**src/rtl/seq_divider_pkg.sv**
```systemverilog
// Shared types and defaults for the multicycle signed divider.
package seq_divider_pkg;

  localparam int unsigned WIDTH_DEFAULT = 32;
  localparam int unsigned CNT_W_DEFAULT = $clog2(WIDTH_DEFAULT);

  typedef enum logic [1:0] {
    IDLE = 2'd0,
    RUN  = 2'd1,
    FIX  = 2'd2,
    DONE = 2'd3
  } div_state_t;

endpackage

```
**src/rtl/seq_divider_div_step.sv**
```systemverilog
// One restoring-division iteration on unsigned magnitudes.
module div_step #(
  parameter int unsigned WIDTH = 32
) (
  input  logic [WIDTH:0]   i_rem,
  input  logic [WIDTH-1:0] i_quo,
  input  logic [WIDTH-1:0] i_dmag,
  output logic [WIDTH:0]   o_rem,
  output logic [WIDTH-1:0] o_quo
);

  logic [WIDTH+1:0] w_shift_rem;
  logic [WIDTH+1:0] w_trial;

  // One guard bit above the shifted remainder keeps the trial sign exact.
  assign w_shift_rem = {i_rem, i_quo[WIDTH-1]};
  assign w_trial     = w_shift_rem - {2'b00, i_dmag};

  always_comb begin
    o_rem = w_shift_rem[WIDTH:0];
    o_quo = {i_quo[WIDTH-2:0], 1'b0};
    if (!w_trial[WIDTH+1]) begin
      o_rem = w_trial[WIDTH:0];
      o_quo = {i_quo[WIDTH-2:0], 1'b1};
    end
  end

endmodule

```
**src/rtl/seq_divider.sv**
```systemverilog
// Multicycle signed divider feeding Hi/Lo: quotient to lo, remainder to hi.
module seq_divider
  import seq_divider_pkg::*;
#(
  parameter int unsigned WIDTH = WIDTH_DEFAULT
) (
  input  logic             clk,
  input  logic             reset,
  input  logic             start,
  input  logic [WIDTH-1:0] dividend,
  input  logic [WIDTH-1:0] divisor,
  output logic             busy,
  output logic             done,
  output logic             div_zero,
  output logic [WIDTH-1:0] hi,
  output logic [WIDTH-1:0] lo
);

  localparam int unsigned CNT_W = $clog2(WIDTH);
  localparam logic [CNT_W-1:0] CNT_LAST = CNT_W'(WIDTH - 1);

  div_state_t       r_state;
  div_state_t       w_state_nxt;

  logic [WIDTH:0]   r_rem;
  logic [WIDTH-1:0] r_quo;
  logic [WIDTH-1:0] r_dmag;
  logic [CNT_W-1:0] r_cnt;
  logic             r_sign_q;
  logic             r_sign_r;
  logic             r_busy;
  logic             r_done;
  logic             r_div_zero;
  logic [WIDTH-1:0] r_hi;
  logic [WIDTH-1:0] r_lo;

  logic             w_dvs_zero;
  logic [WIDTH-1:0] w_dvd_mag;
  logic [WIDTH-1:0] w_dvs_mag;
  logic [WIDTH:0]   w_step_rem;
  logic [WIDTH-1:0] w_step_quo;

  assign w_dvs_zero = (divisor == '0);
  assign w_dvd_mag  = dividend[WIDTH-1] ? (~dividend + 1'b1) : dividend;
  assign w_dvs_mag  = divisor[WIDTH-1]  ? (~divisor + 1'b1)  : divisor;

  div_step #(
    .WIDTH (WIDTH)
  ) u_step (
    .i_rem  (r_rem),
    .i_quo  (r_quo),
    .i_dmag (r_dmag),
    .o_rem  (w_step_rem),
    .o_quo  (w_step_quo)
  );

  always_ff @(posedge clk) begin
    if (!reset) begin
      r_state <= IDLE;
    end else begin
      r_state <= w_state_nxt;
    end
  end

  always_comb begin
    w_state_nxt = r_state;
    unique case (r_state)
      IDLE: begin
        if (start) begin
          w_state_nxt = w_dvs_zero ? DONE : RUN;
        end
      end
      RUN: begin
        if (r_cnt == CNT_LAST) begin
          w_state_nxt = FIX;
        end
      end
      FIX:     w_state_nxt = DONE;
      DONE:    w_state_nxt = IDLE;
      default: w_state_nxt = IDLE;
    endcase
  end

  // busy/done are registered from the next-state decode so they line up with r_state.
  always_ff @(posedge clk) begin
    if (!reset) begin
      r_busy <= 1'b0;
      r_done <= 1'b0;
    end else begin
      r_busy <= (w_state_nxt == RUN) || (w_state_nxt == FIX);
      r_done <= (w_state_nxt == DONE);
    end
  end

  always_ff @(posedge clk) begin
    if (!reset) begin
      r_rem      <= '0;
      r_quo      <= '0;
      r_dmag     <= '0;
      r_cnt      <= '0;
      r_sign_q   <= 1'b0;
      r_sign_r   <= 1'b0;
      r_div_zero <= 1'b0;
      r_hi       <= '0;
      r_lo       <= '0;
    end else begin
      unique case (r_state)
        IDLE: begin
          if (start) begin
            if (w_dvs_zero) begin
              r_div_zero <= 1'b1;
            end else begin
              r_quo      <= w_dvd_mag;
              r_dmag     <= w_dvs_mag;
              r_rem      <= '0;
              r_cnt      <= '0;
              r_sign_q   <= dividend[WIDTH-1] ^ divisor[WIDTH-1];
              r_sign_r   <= dividend[WIDTH-1];
              r_div_zero <= 1'b0;
            end
          end
        end
        RUN: begin
          r_rem <= w_step_rem;
          r_quo <= w_step_quo;
          r_cnt <= r_cnt + 1'b1;
        end
        FIX: begin
          r_lo <= r_sign_q ? (~r_quo + 1'b1) : r_quo;
          r_hi <= r_sign_r ? (~r_rem[WIDTH-1:0] + 1'b1) : r_rem[WIDTH-1:0];
        end
        default: ;
      endcase
    end
  end

  assign busy     = r_busy;
  assign done     = r_done;
  assign div_zero = r_div_zero;
  assign hi       = r_hi;
  assign lo       = r_lo;

endmodule
```
**config.mk**
```make
export PLATFORM = asap7
export DESIGN_NAME = seq_divider
export DESIGN_NICKNAME = d
export VERILOG_FILES = /design/src/rtl/seq_divider_pkg.sv /design/src/rtl/seq_divider_div_step.sv /design/src/rtl/seq_divider.sv
export SDC_FILE = /design/constraint.sdc
export NUM_CORES = 1
export LEC_CHECK = 0
export ABC_AREA = 1
export BUFFER_PORTS_ARGS = -buffer_cell BUFx2_ASAP7_75t_R
export CORE_UTILIZATION = 66
export CORNER = TC
export CTS_BUF_LIST = BUFx8_ASAP7_75t_R
export DETAILED_ROUTE_END_ITERATION = 10
export GPL_TIMING_DRIVEN = 0
export PLACE_DENSITY = 0.88
export SYNTH_ARGS = -nofsm -noshare
export SYNTH_HDL_FRONTEND = slang
export SYNTH_SLANG_ARGS = --single-unit
```
**constraint.sdc**
```tcl
# times in ps, capacitances in fF
create_clock -name clk -period 874 [get_ports clk]
set_input_delay 87.4 -clock clk [delete_from_list [all_inputs] [get_ports clk]]
set_output_delay 87.4 -clock clk [all_outputs]
set_load 2 [all_outputs]
```
==> flow_metrics.tcl, run 1 <==
set metrics [dict create \
    nets 2015 \
    ys.flop_type "DFFHQNx1" \
    hp-class "primary input to flip-flop" \
    holdPathStages 3 \
    coreArea_um2 310.8 \
    drive_gt1_share_pct 31.85 \
    cts_sinks 173 \
    wl_um 4596 \
    use_m3_pct 29.35 \
    period_share_pct 55.95 \
    relSlewSlack_pct 67.76 \
    h-tree-depth 4 \
    fin_crit_ps 489.0 \
    clock_latency_ps 70 \
    tns_ps 0 \
    wire_per_inst_um 2.200 \
    max_freq_ghz 2.045 \
    synth_nets 1865 \
    first_pass_iters 4 \
    worstPathMaxFanout 10 \
    ir_worst_vdd_mv 2.645 \
    ctsResizeCount 0 \
    cts_root_buffer "BUFx8" \
    fp.dieW_um 19.76 \
    io_buffers 131 \
    grt-busiest-layer "M2" \
    grt_max_degree 17 \
    floorplan.initialDensity_pct 66.99 \
    ant_nets 0 \
    grt_overflow 0 \
    final_cell_area_um2 226.6 \
    critPathLaunchType "flip-flop" \
    seqPwrFrac_pct 23.3 \
    cts_buffer_depth 2 \
    syn_avg_cell_area_um2 0.1159 \
    drc 0 \
    ys.warnings.count 1 \
    crit_type "flip-flop to flip-flop" \
    outcome "finished clean" \
    clock_skew_ps 8.360 \
    pwr_density_cell_mw_per_mm2 5345 \
    drt_iter0_drc 268 \
    cts_setup_buffers 0 \
    max_slew.worst_pin.slew_ps 103.2 \
    switching_power_w 0.0005604 \
    end_kind "flip-flop" \
    seq_area_frac_synth_pct 24.22 \
    fin_ws_ps 385.0 \
    multiInputGateArea_um2 138.9 \
    cts_buffers 17 \
    place_ws_ps 361.5 \
    via_count 15750 \
    place_congestion 0.6445 \
    rsz0062_at_grt "no" \
    path_clk_slew_ps 22 \
    synth_area_um2 208.2 \
    synth_most_common_cell "INVx1" \
    detailed_place.area_um2 221.6 \
    netlist_top_cells_area "DFFHQNx1 (24%), AOI21x1 (14%), XOR2x2 (7.7%)" \
    swShare_pct 46.28 \
    num_antenna_cells 0 \
    required_ps 924 \
    cts_tree "built" \
    ys_ff_latch 173 \
    internal_power_w 0.0006504 \
    dp.cells 2058 \
    seqCellArea_um2 50.45 \
    dieArea_um2 390.6 \
    async_flop_share_pct 0 \
    hpwl_um 3808 \
    stdcell_count 2089 \
    grt_use_m4_pct 4.188 \
    hold_viol 0 \
    grt_usage_pct 14.39 \
    r2r_cells 15 \
    viasPerCell 7.539 \
    grt_pass1_vias 14480 \
    finalSetupViolCount 0 \
    leakagePower_nw 210.2 \
    rows 65 \
    synthDistinctLibCells 37 \
    p_comb_share_pct 62.4 \
    syn_to_final_growth_pct 8.794 \
    worstPathArrival_ps 539 \
    grt_first_pass_wirelength_um 7187 \
    synth_largest_area_cell "DFFHQNx1" \
    yosys-top-cells-count "INVx1 (259), AOI21x1 (243), NAND2x1 (177), DFFHQNx1 (173), AO21x1 (128)" \
    worst_hold_slack_ps 41.18 \
    nFillCells 1624 \
    clockPowerShare_pct 14.3 \
    hold_buffers 0 \
    syn_inst 1797 \
    m2_usage_pct 34.01 \
    drv_slew 0 \
    maxCapViolCount 0 \
    die_h_um 19.76 \
    synth_top_area_share_pct 24.22 \
    io_pins 134 \
]
[logic make-up (layout without fill, tap and decap cells)]
logic type | after synthesis | in the layout | synth area share (%)
buffers and inverters | 354 | 516 | 9.067
flip-flops | 173 | 173 | 24.22
adder cells (fa/ha/maj) | 3 | 3 | 0.2240
AND/OR/NAND/NOR | 531 | 531 | 24.39
XOR/XNOR | 145 | 145 | 11.20
AO/OA/AOI/OAI | 591 | 591 | 30.90
[power by group through the flow]
stage	clock network (W)	logic (W)	registers, W
finish	0.000173	0.000756	0.000282
global route	0.000180	0.000786	0.000283
CTS	0.000173	0.000751	0.000282
detailed placement	0	0.000748	0.000291
global placement	0	0.000739	0.000291
floorplan	0	0.000673	0.000287
[critical path: stages (launching register included)]
cell,delay (ps)
DFFHQNx1,49
BUFx2,33
NAND2x1,24
INVx1,16
FAx1,47
AOI21x1,29
OAI21x1,33
NAND2x1,17
NAND2x1,17
AOI21x1,19
AOI21x1,52
NOR2x2,45
BUFx4f,40
AOI21x1,17
NAND2x1,13
AOI21x1,13
[metal layers]
metal	wire length, um	share of wire, %	up-vias
M3	2233	49	1008
M7	0	0	-
M5	92	2.0	2
M2	1678	37	8501
M6	0	0	0
M4	592	13	113
M1	-	-	6126
[path summary, 6_finish.rpt]
| path | startpoint | end | slack, ps |
|---|---|---|---|
| setup / recovery | r_quo[31] | r_rem[16] | 385 |
| hold reg to reg | div_zero | div_zero | 57 |
| setup reg to reg | r_quo[31] | r_rem[16] | 385 |
| hold / removal | divisor[27] | r_dmag[27] | 41 |
[registers in the layout (all words and copies together) (netlist names)]
name	flops
r_quo	32
r_dmag	32
done	1
hi	32
r_sign_q	1
busy	1
r_rem	33
r_state	2
div_zero	1
r_sign_r	1
r_cnt	5
lo	32
[through the flow]
stage	utilization (%)	power, W
finish	72.88	0.001211
floorplan	-	0.0009603
global placement	71.29	0.001029
global route	72.88	0.001248
CTS	72.88	0.001206
detailed placement	71.29	0.001039
[cell usage in the layout (no fill, tap or decap), types with 16 or more instances in the layout]
| cell type | n |
|---|---|
| AND2x2 | 87 |
| AND3x1 | 47 |
| NOR2x1 | 108 |
| OAI21x1 | 84 |
| NOR3x1 | 22 |
| BUFx3 | 18 |
| XOR2x2 | 100 |
| OR3x1 | 23 |
| XNOR2x2 | 41 |
| AOI21x1 | 243 |
| DFFHQNx1 | 173 |
| NAND2x1 | 177 |
| AOI22x1 | 17 |
| BUFx2 | 198 |
| NAND3x1 | 16 |
| AO21x1 | 128 |
| OA21x2 | 111 |
| INVx1 | 260 |
| BUFx8 | 17 |
[final cells by class]
class                           instances  share of cell area [%]
Multi-Input combinational cell       1270                   61.32
Sequential cell                       173                   22.27
Inverter                              263                   5.103
Timing Repair Buffer                  131                   4.215
Buffer                                 91                   3.231
Tap cell                              130                   1.673
Clock buffer                           17                   1.313
Clock inverter                         14                  0.8817
Note: power is estimated with default switching activity, not from simulation.
==> run 2: changes to the inputs <==
ABC_AREA = 0   (was 1)
CORE_UTILIZATION = 56   (was 66)
PLACE_DENSITY = 0.81   (was 0.88)
clock period = 415 ps   (was 874 ps; I/O delays follow)
==> run 2 against run 1 <==
  * Clock power increased by 120%
  * Global-route usage decreased by 0.25 points
  * Non-clock buffer count increased by 104
  * Cell area decreased by 4.2%
  * Sequential cell count unchanged
  * Critical path depth decreased by 2
  * Core utilization decreased by 5.6 points
  * First-iteration DRC count increased by 44%
  * Clock skew decreased by 2.2 ps
  * Cell count decreased by 10%
  * Critical endpoint unchanged
  * Sequential power increased by 120%
  * The run now ends with negative setup slack unresolved
==> flow_metrics.tcl, run 2 <==
set metrics [dict create \
    viasPerCell 8.198 \
    grt_usage_pct 14.14 \
    coreArea_um2 322.4 \
    fin_crit_ps 426.8 \
    rows 66 \
    synth_area_um2 184.1 \
    wire_per_inst_um 2.586 \
    floorplan.initialDensity_pct 57.11 \
    nFillCells 1630 \
    nets 1802 \
    cts_sinks 173 \
    hold_viol 0 \
    final_core_util_pct 67.31 \
    rsz0062_at_grt "yes" \
    cts_tree "built" \
    dieArea_um2 405.3 \
    num_antenna_cells 0 \
    place_congestion 0.6379 \
    syn_avg_cell_area_um2 0.1234 \
    wl_um 4859 \
    finalSetupViolCount 8 \
    synth_nets 1560 \
    final_cell_mix "BUFx2 (192), DFFHQNx1 (163), AO21x1 (141)" \
    max_freq_ghz 2.343 \
    hold_buffers 0 \
    via_count 15400 \
    hpwl_um 3650 \
    drc 0 \
    max_slew.worst_pin.slew_ps 77.20 \
    fp.dieW_um 20.13 \
    drt_iter0_drc 387 \
    synth_top_area_share_pct 27.40 \
    tns_ps -50.44 \
    worst_hold_slack_ps 3.941 \
    relSlewSlack_pct 75.87 \
    netlist_top_cells_area "DFFHQNx1 (27%), XNOR2x2 (12%), OA211x2 (7.3%)" \
    io_pins 134 \
    end_kind "flip-flop" \
    syn_inst 1492 \
    fin_ws_ps -11.78 \
    syn_to_final_growth_pct 17.86 \
    synth_most_common_cell "DFFHQNx1" \
    clock_latency_ps 68 \
    async_flop_share_pct 0 \
    cts_root_buffer "BUFx8" \
    io_buffers 131 \
    seq_area_frac_synth_pct 27.40 \
    synthDistinctLibCells 41 \
    worstPathMaxFanout 5 \
    cts_buffer_depth 2 \
    pwr_density_cell_mw_per_mm2 15620 \
    h-tree-depth 4 \
    period_share_pct 102.8 \
    leakagePower_nw 223.5 \
    ir_worst_vdd_mv 7.220 \
    grt_max_degree 18 \
    first_pass_iters 6 \
    largest_register "r_rem" \
    final_cell_area_um2 217.0 \
    ys_ff_latch 173 \
    drive_gt1_share_pct 52.66 \
    critPathLaunchType "flip-flop" \
    maxCapViolCount 0 \
    drv_slew 0 \
    hp-class "primary input to flip-flop" \
    cts_buffers 17 \
    place_ws_ps -129.7 \
    ant_nets 0 \
    die_h_um 20.13 \
    clock_skew_ps 6.126 \
    violations "negative setup slack" \
    yosys-top-cells-count "DFFHQNx1 (173), AO21x1 (142), INVx1 (139), XNOR2x2 (134), OA211x2 (115)" \
    outcome "complete, but fails checks" \
    synth_largest_area_cell "DFFHQNx1" \
    grt_first_pass_wirelength_um 7235 \
    crit_type "flip-flop to flip-flop" \
    largest_reg_flops 33 \
    path_clk_slew_ps 22 \
    required_ps 475 \
    detailed_place.area_um2 199.8 \
    ys.warnings.count 1 \
    worstPathArrival_ps 487 \
    grt_pass1_vias 13500 \
    final_common_cell "BUFx2" \
    ys.flop_type "DFFHQNx1" \
    grt_overflow 0 \
]
run 2: changes by cell type in the layout (fill, tap and decap cells not counted), sizes merged, moves of 46 or more:
cell / before / now
INV: 274 / 148
OR3: 23 / 69
XNOR2: 45 / 134
OA211: 0 / 115
NOR2: 111 / 37
AOI21: 243 / 20
NAND2: 189 / 81
BUF: 239 / 343
XOR2: 100 / 42
OAI21: 84 / 37
run 2: cell type report:
cell class	count	area (um2)	area share, %
plain buffers	101	9.944	4.583
clock buffers	17	2.974	1.371
clock inverters	15	2.989	1.378
inverters	140	6.357	2.930
multi-input cells	1076	121.1	55.82
flip-flops and latches	173	50.59	23.32
well taps	132	3.849	1.774
repair buffers	225	19.16	8.829
run 2: timing repair:
item | 4_1_cts | 5_1_grt
setup endpoints to repair | 120 | 109
pin swaps | 40 | 46
cloned | 7 | 0
resized for setup | 77 | 20
setup buffers | 59 | 29
run 2: metal layers:
layer  vias to the layer above  GRT usage, %  part of all wire [%]  wire length (um)
M7                           -             0                 0.062                 3
M6                           2             0                     0                 0
M5                           2         3.100                   2.4               117
M4                         123         5.034                    14               702
M3                        1316         27.51                    47              2260
M2                        8258         33.31                    37              1774
M1                        5703             -                     -                 -
run 2: critical path, stage by stage, from the launching register on:
cell      delay (ps)
DFFHQNx1          57
INVx1             14
AND2x2            23
FAx1              27
AO21x1            28
AO211x2           34
NAND2x1           12
AO21x1            27
OA21x2            32
AOI221x1          35
BUFx3             36
AO21x1            24
XNOR2x2           36
AO32x1            31
run 2: power breakdown:
part | total [W] | switching, W | internal (W)
clock network | 0.000379 | 0.000217 | 0.000162
registers | 0.000634 | 0.0000550 | 0.000579
logic | 0.00238 | 0.00105 | 0.00133
total | 0.00339 | 0.00132 | 0.00207
run 2: cells by family after synthesis:
logic type	count (synthesis)	synth area share, %
compound gates	480	28.42
simple gates	399	19.62
buf+inv	243	7.682
xor+xnor	176	15.33
flops	173	27.40
fa+ha+maj	21	1.536
run 2: through the flow:
step	instances	power, W
CTS	1853	0.003260
floorplan	1492	0.002471
global placement	1755	0.002691
global route	1879	0.003467
detailed placement	1755	0.002705
finish	1879	0.003389
run 2: worst paths after layout:
kind                                   from         end  slack [ps]  cells after the start
worst max-delay path              r_dmag[0]   r_rem[16]         -12                     13
worst min-delay path            divisor[21]  r_dmag[21]           4                      3
worst max register to register    r_dmag[0]   r_rem[16]         -12                     13
worst min register to register       lo[21]      lo[21]          70                      2
==> run 3: changes to the inputs <==
RECOVER_POWER = 50   (was not set)
==> run 3 against run 2 <==
  * The flow still finishes with violations (negative setup slack)
  * Global-route usage unchanged
  * Core utilization about the same
  * Cell count unchanged
  * Power about the same
  * Sequential share of layout area about the same
  * Sequential cell count unchanged
  * Hold slack about the same
  * Via count down 0.18%
  * Clock skew up 0.32 ps
  * Setup slack about the same
  * Clock power about the same
  * Sequential power about the same
  * Critical endpoint unchanged
  * Highest routed layer is now M6
==> flow_metrics.tcl, run 3 (synthesis gave the netlist of run 2 again) <==
set metrics [dict create \
    path_clk_slew_ps 22 \
    relSlewSlack_pct 75.50 \
    hold_buffers 0 \
    fin_ws_ps -11.82 \
    dieArea_um2 405.3 \
    wl_um 4857 \
    maxCapViolCount 0 \
    via_count 15380 \
    grt_first_pass_wirelength_um 7235 \
    multiInputGateArea_um2 121.1 \
    final_common_cell "BUFx2" \
    rsz0062_at_grt "yes" \
    rows 66 \
    nFillCells 1631 \
    end_kind "flip-flop" \
    clock_skew_ps 6.441 \
    max_freq_ghz 2.343 \
    violations "negative setup slack" \
    critPathLaunchType "flip-flop" \
    place_congestion 0.6379 \
    clockPowerShare_pct 11.2 \
    leakagePower_nw 223.2 \
    largest_register "r_rem" \
    cts_root_buffer "BUFx8" \
    die_h_um 20.13 \
    floorplan.initialDensity_pct 57.11 \
    finalSetupViolCount 9 \
    seqPwrFrac_pct 18.7 \
    switching_power_w 0.001321 \
    nets 1802 \
    regToRegEndpoint "r_rem[16]" \
    syn_to_final_growth_pct 17.81 \
    drc 0 \
    required_ps 475 \
    final_cell_mix "BUFx2 (194), DFFHQNx1 (163), AO21x1 (141)" \
    hold_viol 0 \
    fp.dieW_um 20.13 \
    final_core_util_pct 67.28 \
    grt_overflow 0 \
    coreArea_um2 322.4 \
    h-tree-depth 4 \
    swShare_pct 38.97 \
    r2r-start "r_dmag[0]" \
    grt_max_degree 18 \
    internal_power_w 0.002068 \
    wire_per_inst_um 2.585 \
    drive_gt1_share_pct 52.66 \
    cts_sinks 173 \
    rrSetupSlack_ps -12 \
    period_share_pct 102.8 \
    grt_pass1_vias 13500 \
    cts_buffers 17 \
    drv_slew 0 \
    clock_latency_ps 68 \
    p_comb_share_pct 70.1 \
    viasPerCell 8.184 \
    hpwl_um 3650 \
    outcome "complete, but fails checks" \
    cts_buffer_depth 2 \
    grt_usage_pct 14.14 \
    first_pass_iters 4 \
    cts_tree "built" \
    worstSetupStartpoint "r_dmag[0]" \
    hp-class "primary input to flip-flop" \
    largest_reg_flops 33 \
    drt_iter0_drc 390 \
    max_slew.worst_pin.slew_ps 78.41 \
    seqCellArea_um2 50.59 \
    io_pins 134 \
    r2r_cells 13 \
    tns_ps -50.68 \
    pwr_density_cell_mw_per_mm2 15630 \
    io_buffers 131 \
    critPathCapture "r_rem[16]" \
    ir_worst_vdd_mv 7.221 \
    num_antenna_cells 0 \
    worstPathArrival_ps 487 \
    fin_crit_ps 426.8 \
    ant_nets 0 \
    crit_type "flip-flop to flip-flop" \
    worstPathMaxFanout 5 \
]
## run 3: changes by cell type in the layout (fill, tap and decap cells not counted)
| cell | delta |
|---|---|
| BUFx2 | +2 |
| BUFx3 | -1 |
| BUFx6f | -1 |
## run 3: metal layers
layer | vias to the layer above | routed length [um] | track usage (%) | part of all wire [%]
M7 | - | 0 | 0 | 0
M6 | 0 | 1 | 0 | 0.021
M5 | 4 | 118 | 3.100 | 2.4
M4 | 124 | 709 | 5.034 | 15
M3 | 1311 | 2262 | 27.51 | 47
M2 | 8235 | 1765 | 33.31 | 36
M1 | 5703 | - | - | -
## run 3: area by class of cell
cell class              count  share of cell area [%]
plain buffers             101                   4.551
clock buffers              17                   1.371
clock inverters            15                   1.378
inverters                 140                   2.931
multi-input cells        1076                   55.84
flip-flops and latches    173                   23.33
well taps                 132                   1.775
repair buffers            225                   8.826
## run 3: critical path, cell delays in order (launching register included)
cell and delay (ps):
DFFHQNx1 57, INVx1 14, AND2x2 23, FAx1 27, AO21x1 28, AO211x2 34, NAND2x1 12, AO21x1 27
OA21x2 32, AOI221x1 35, BUFx3 36, AO21x1 24, XNOR2x2 36, AO32x1 31
## run 3: timing repair
item                                    in CTS  in global routing
endpoints found under the setup margin     120                109
resized for setup                           77                 20
pin swaps                                   40                 46
setup buffers                               59                 29
gates cloned                                 7                  0
## run 3: power by group through the flow
stage | registers, W | logic (W) | clock network (W)
after floorplan | 0.000647 | 0.00182 | 0
after global placement | 0.000659 | 0.00203 | 0
after detailed placement | 0.000660 | 0.00205 | 0
after CTS | 0.000632 | 0.00225 | 0.000375
after global routing | 0.000637 | 0.00244 | 0.000388
final | 0.000634 | 0.00238 | 0.000379
## run 3: how the worst min path moves through the flow
stage | end | startpoint | depth (start not counted)
after floorplan | r_dmag[21] | divisor[21] | 2
after global placement | r_cnt[3] | r_cnt[3] | 2
after detailed placement | r_cnt[3] | r_cnt[3] | 2
after CTS | r_dmag[21] | divisor[21] | 3
after global routing | r_dmag[21] | divisor[21] | 3
final | r_dmag[21] | divisor[21] | 3
## run 3: through the flow
step	power, W	instances	instance area [um2]	setup slack (ps)	hold WS (ps)
2_1_floorplan	0.002471	1492	186.4	-63.33	59.70
3_3_place_gp	0.002691	1755	199.8	-127.1	69.38
3_5_place_dp	0.002705	1755	199.8	-129.7	70.00
4_1_cts	0.003260	1853	214.2	-19.66	1.270
5_1_grt	0.003466	1879	216.9	-20.26	2.734
6_report	0.003389	1879	216.9	-11.82	3.928
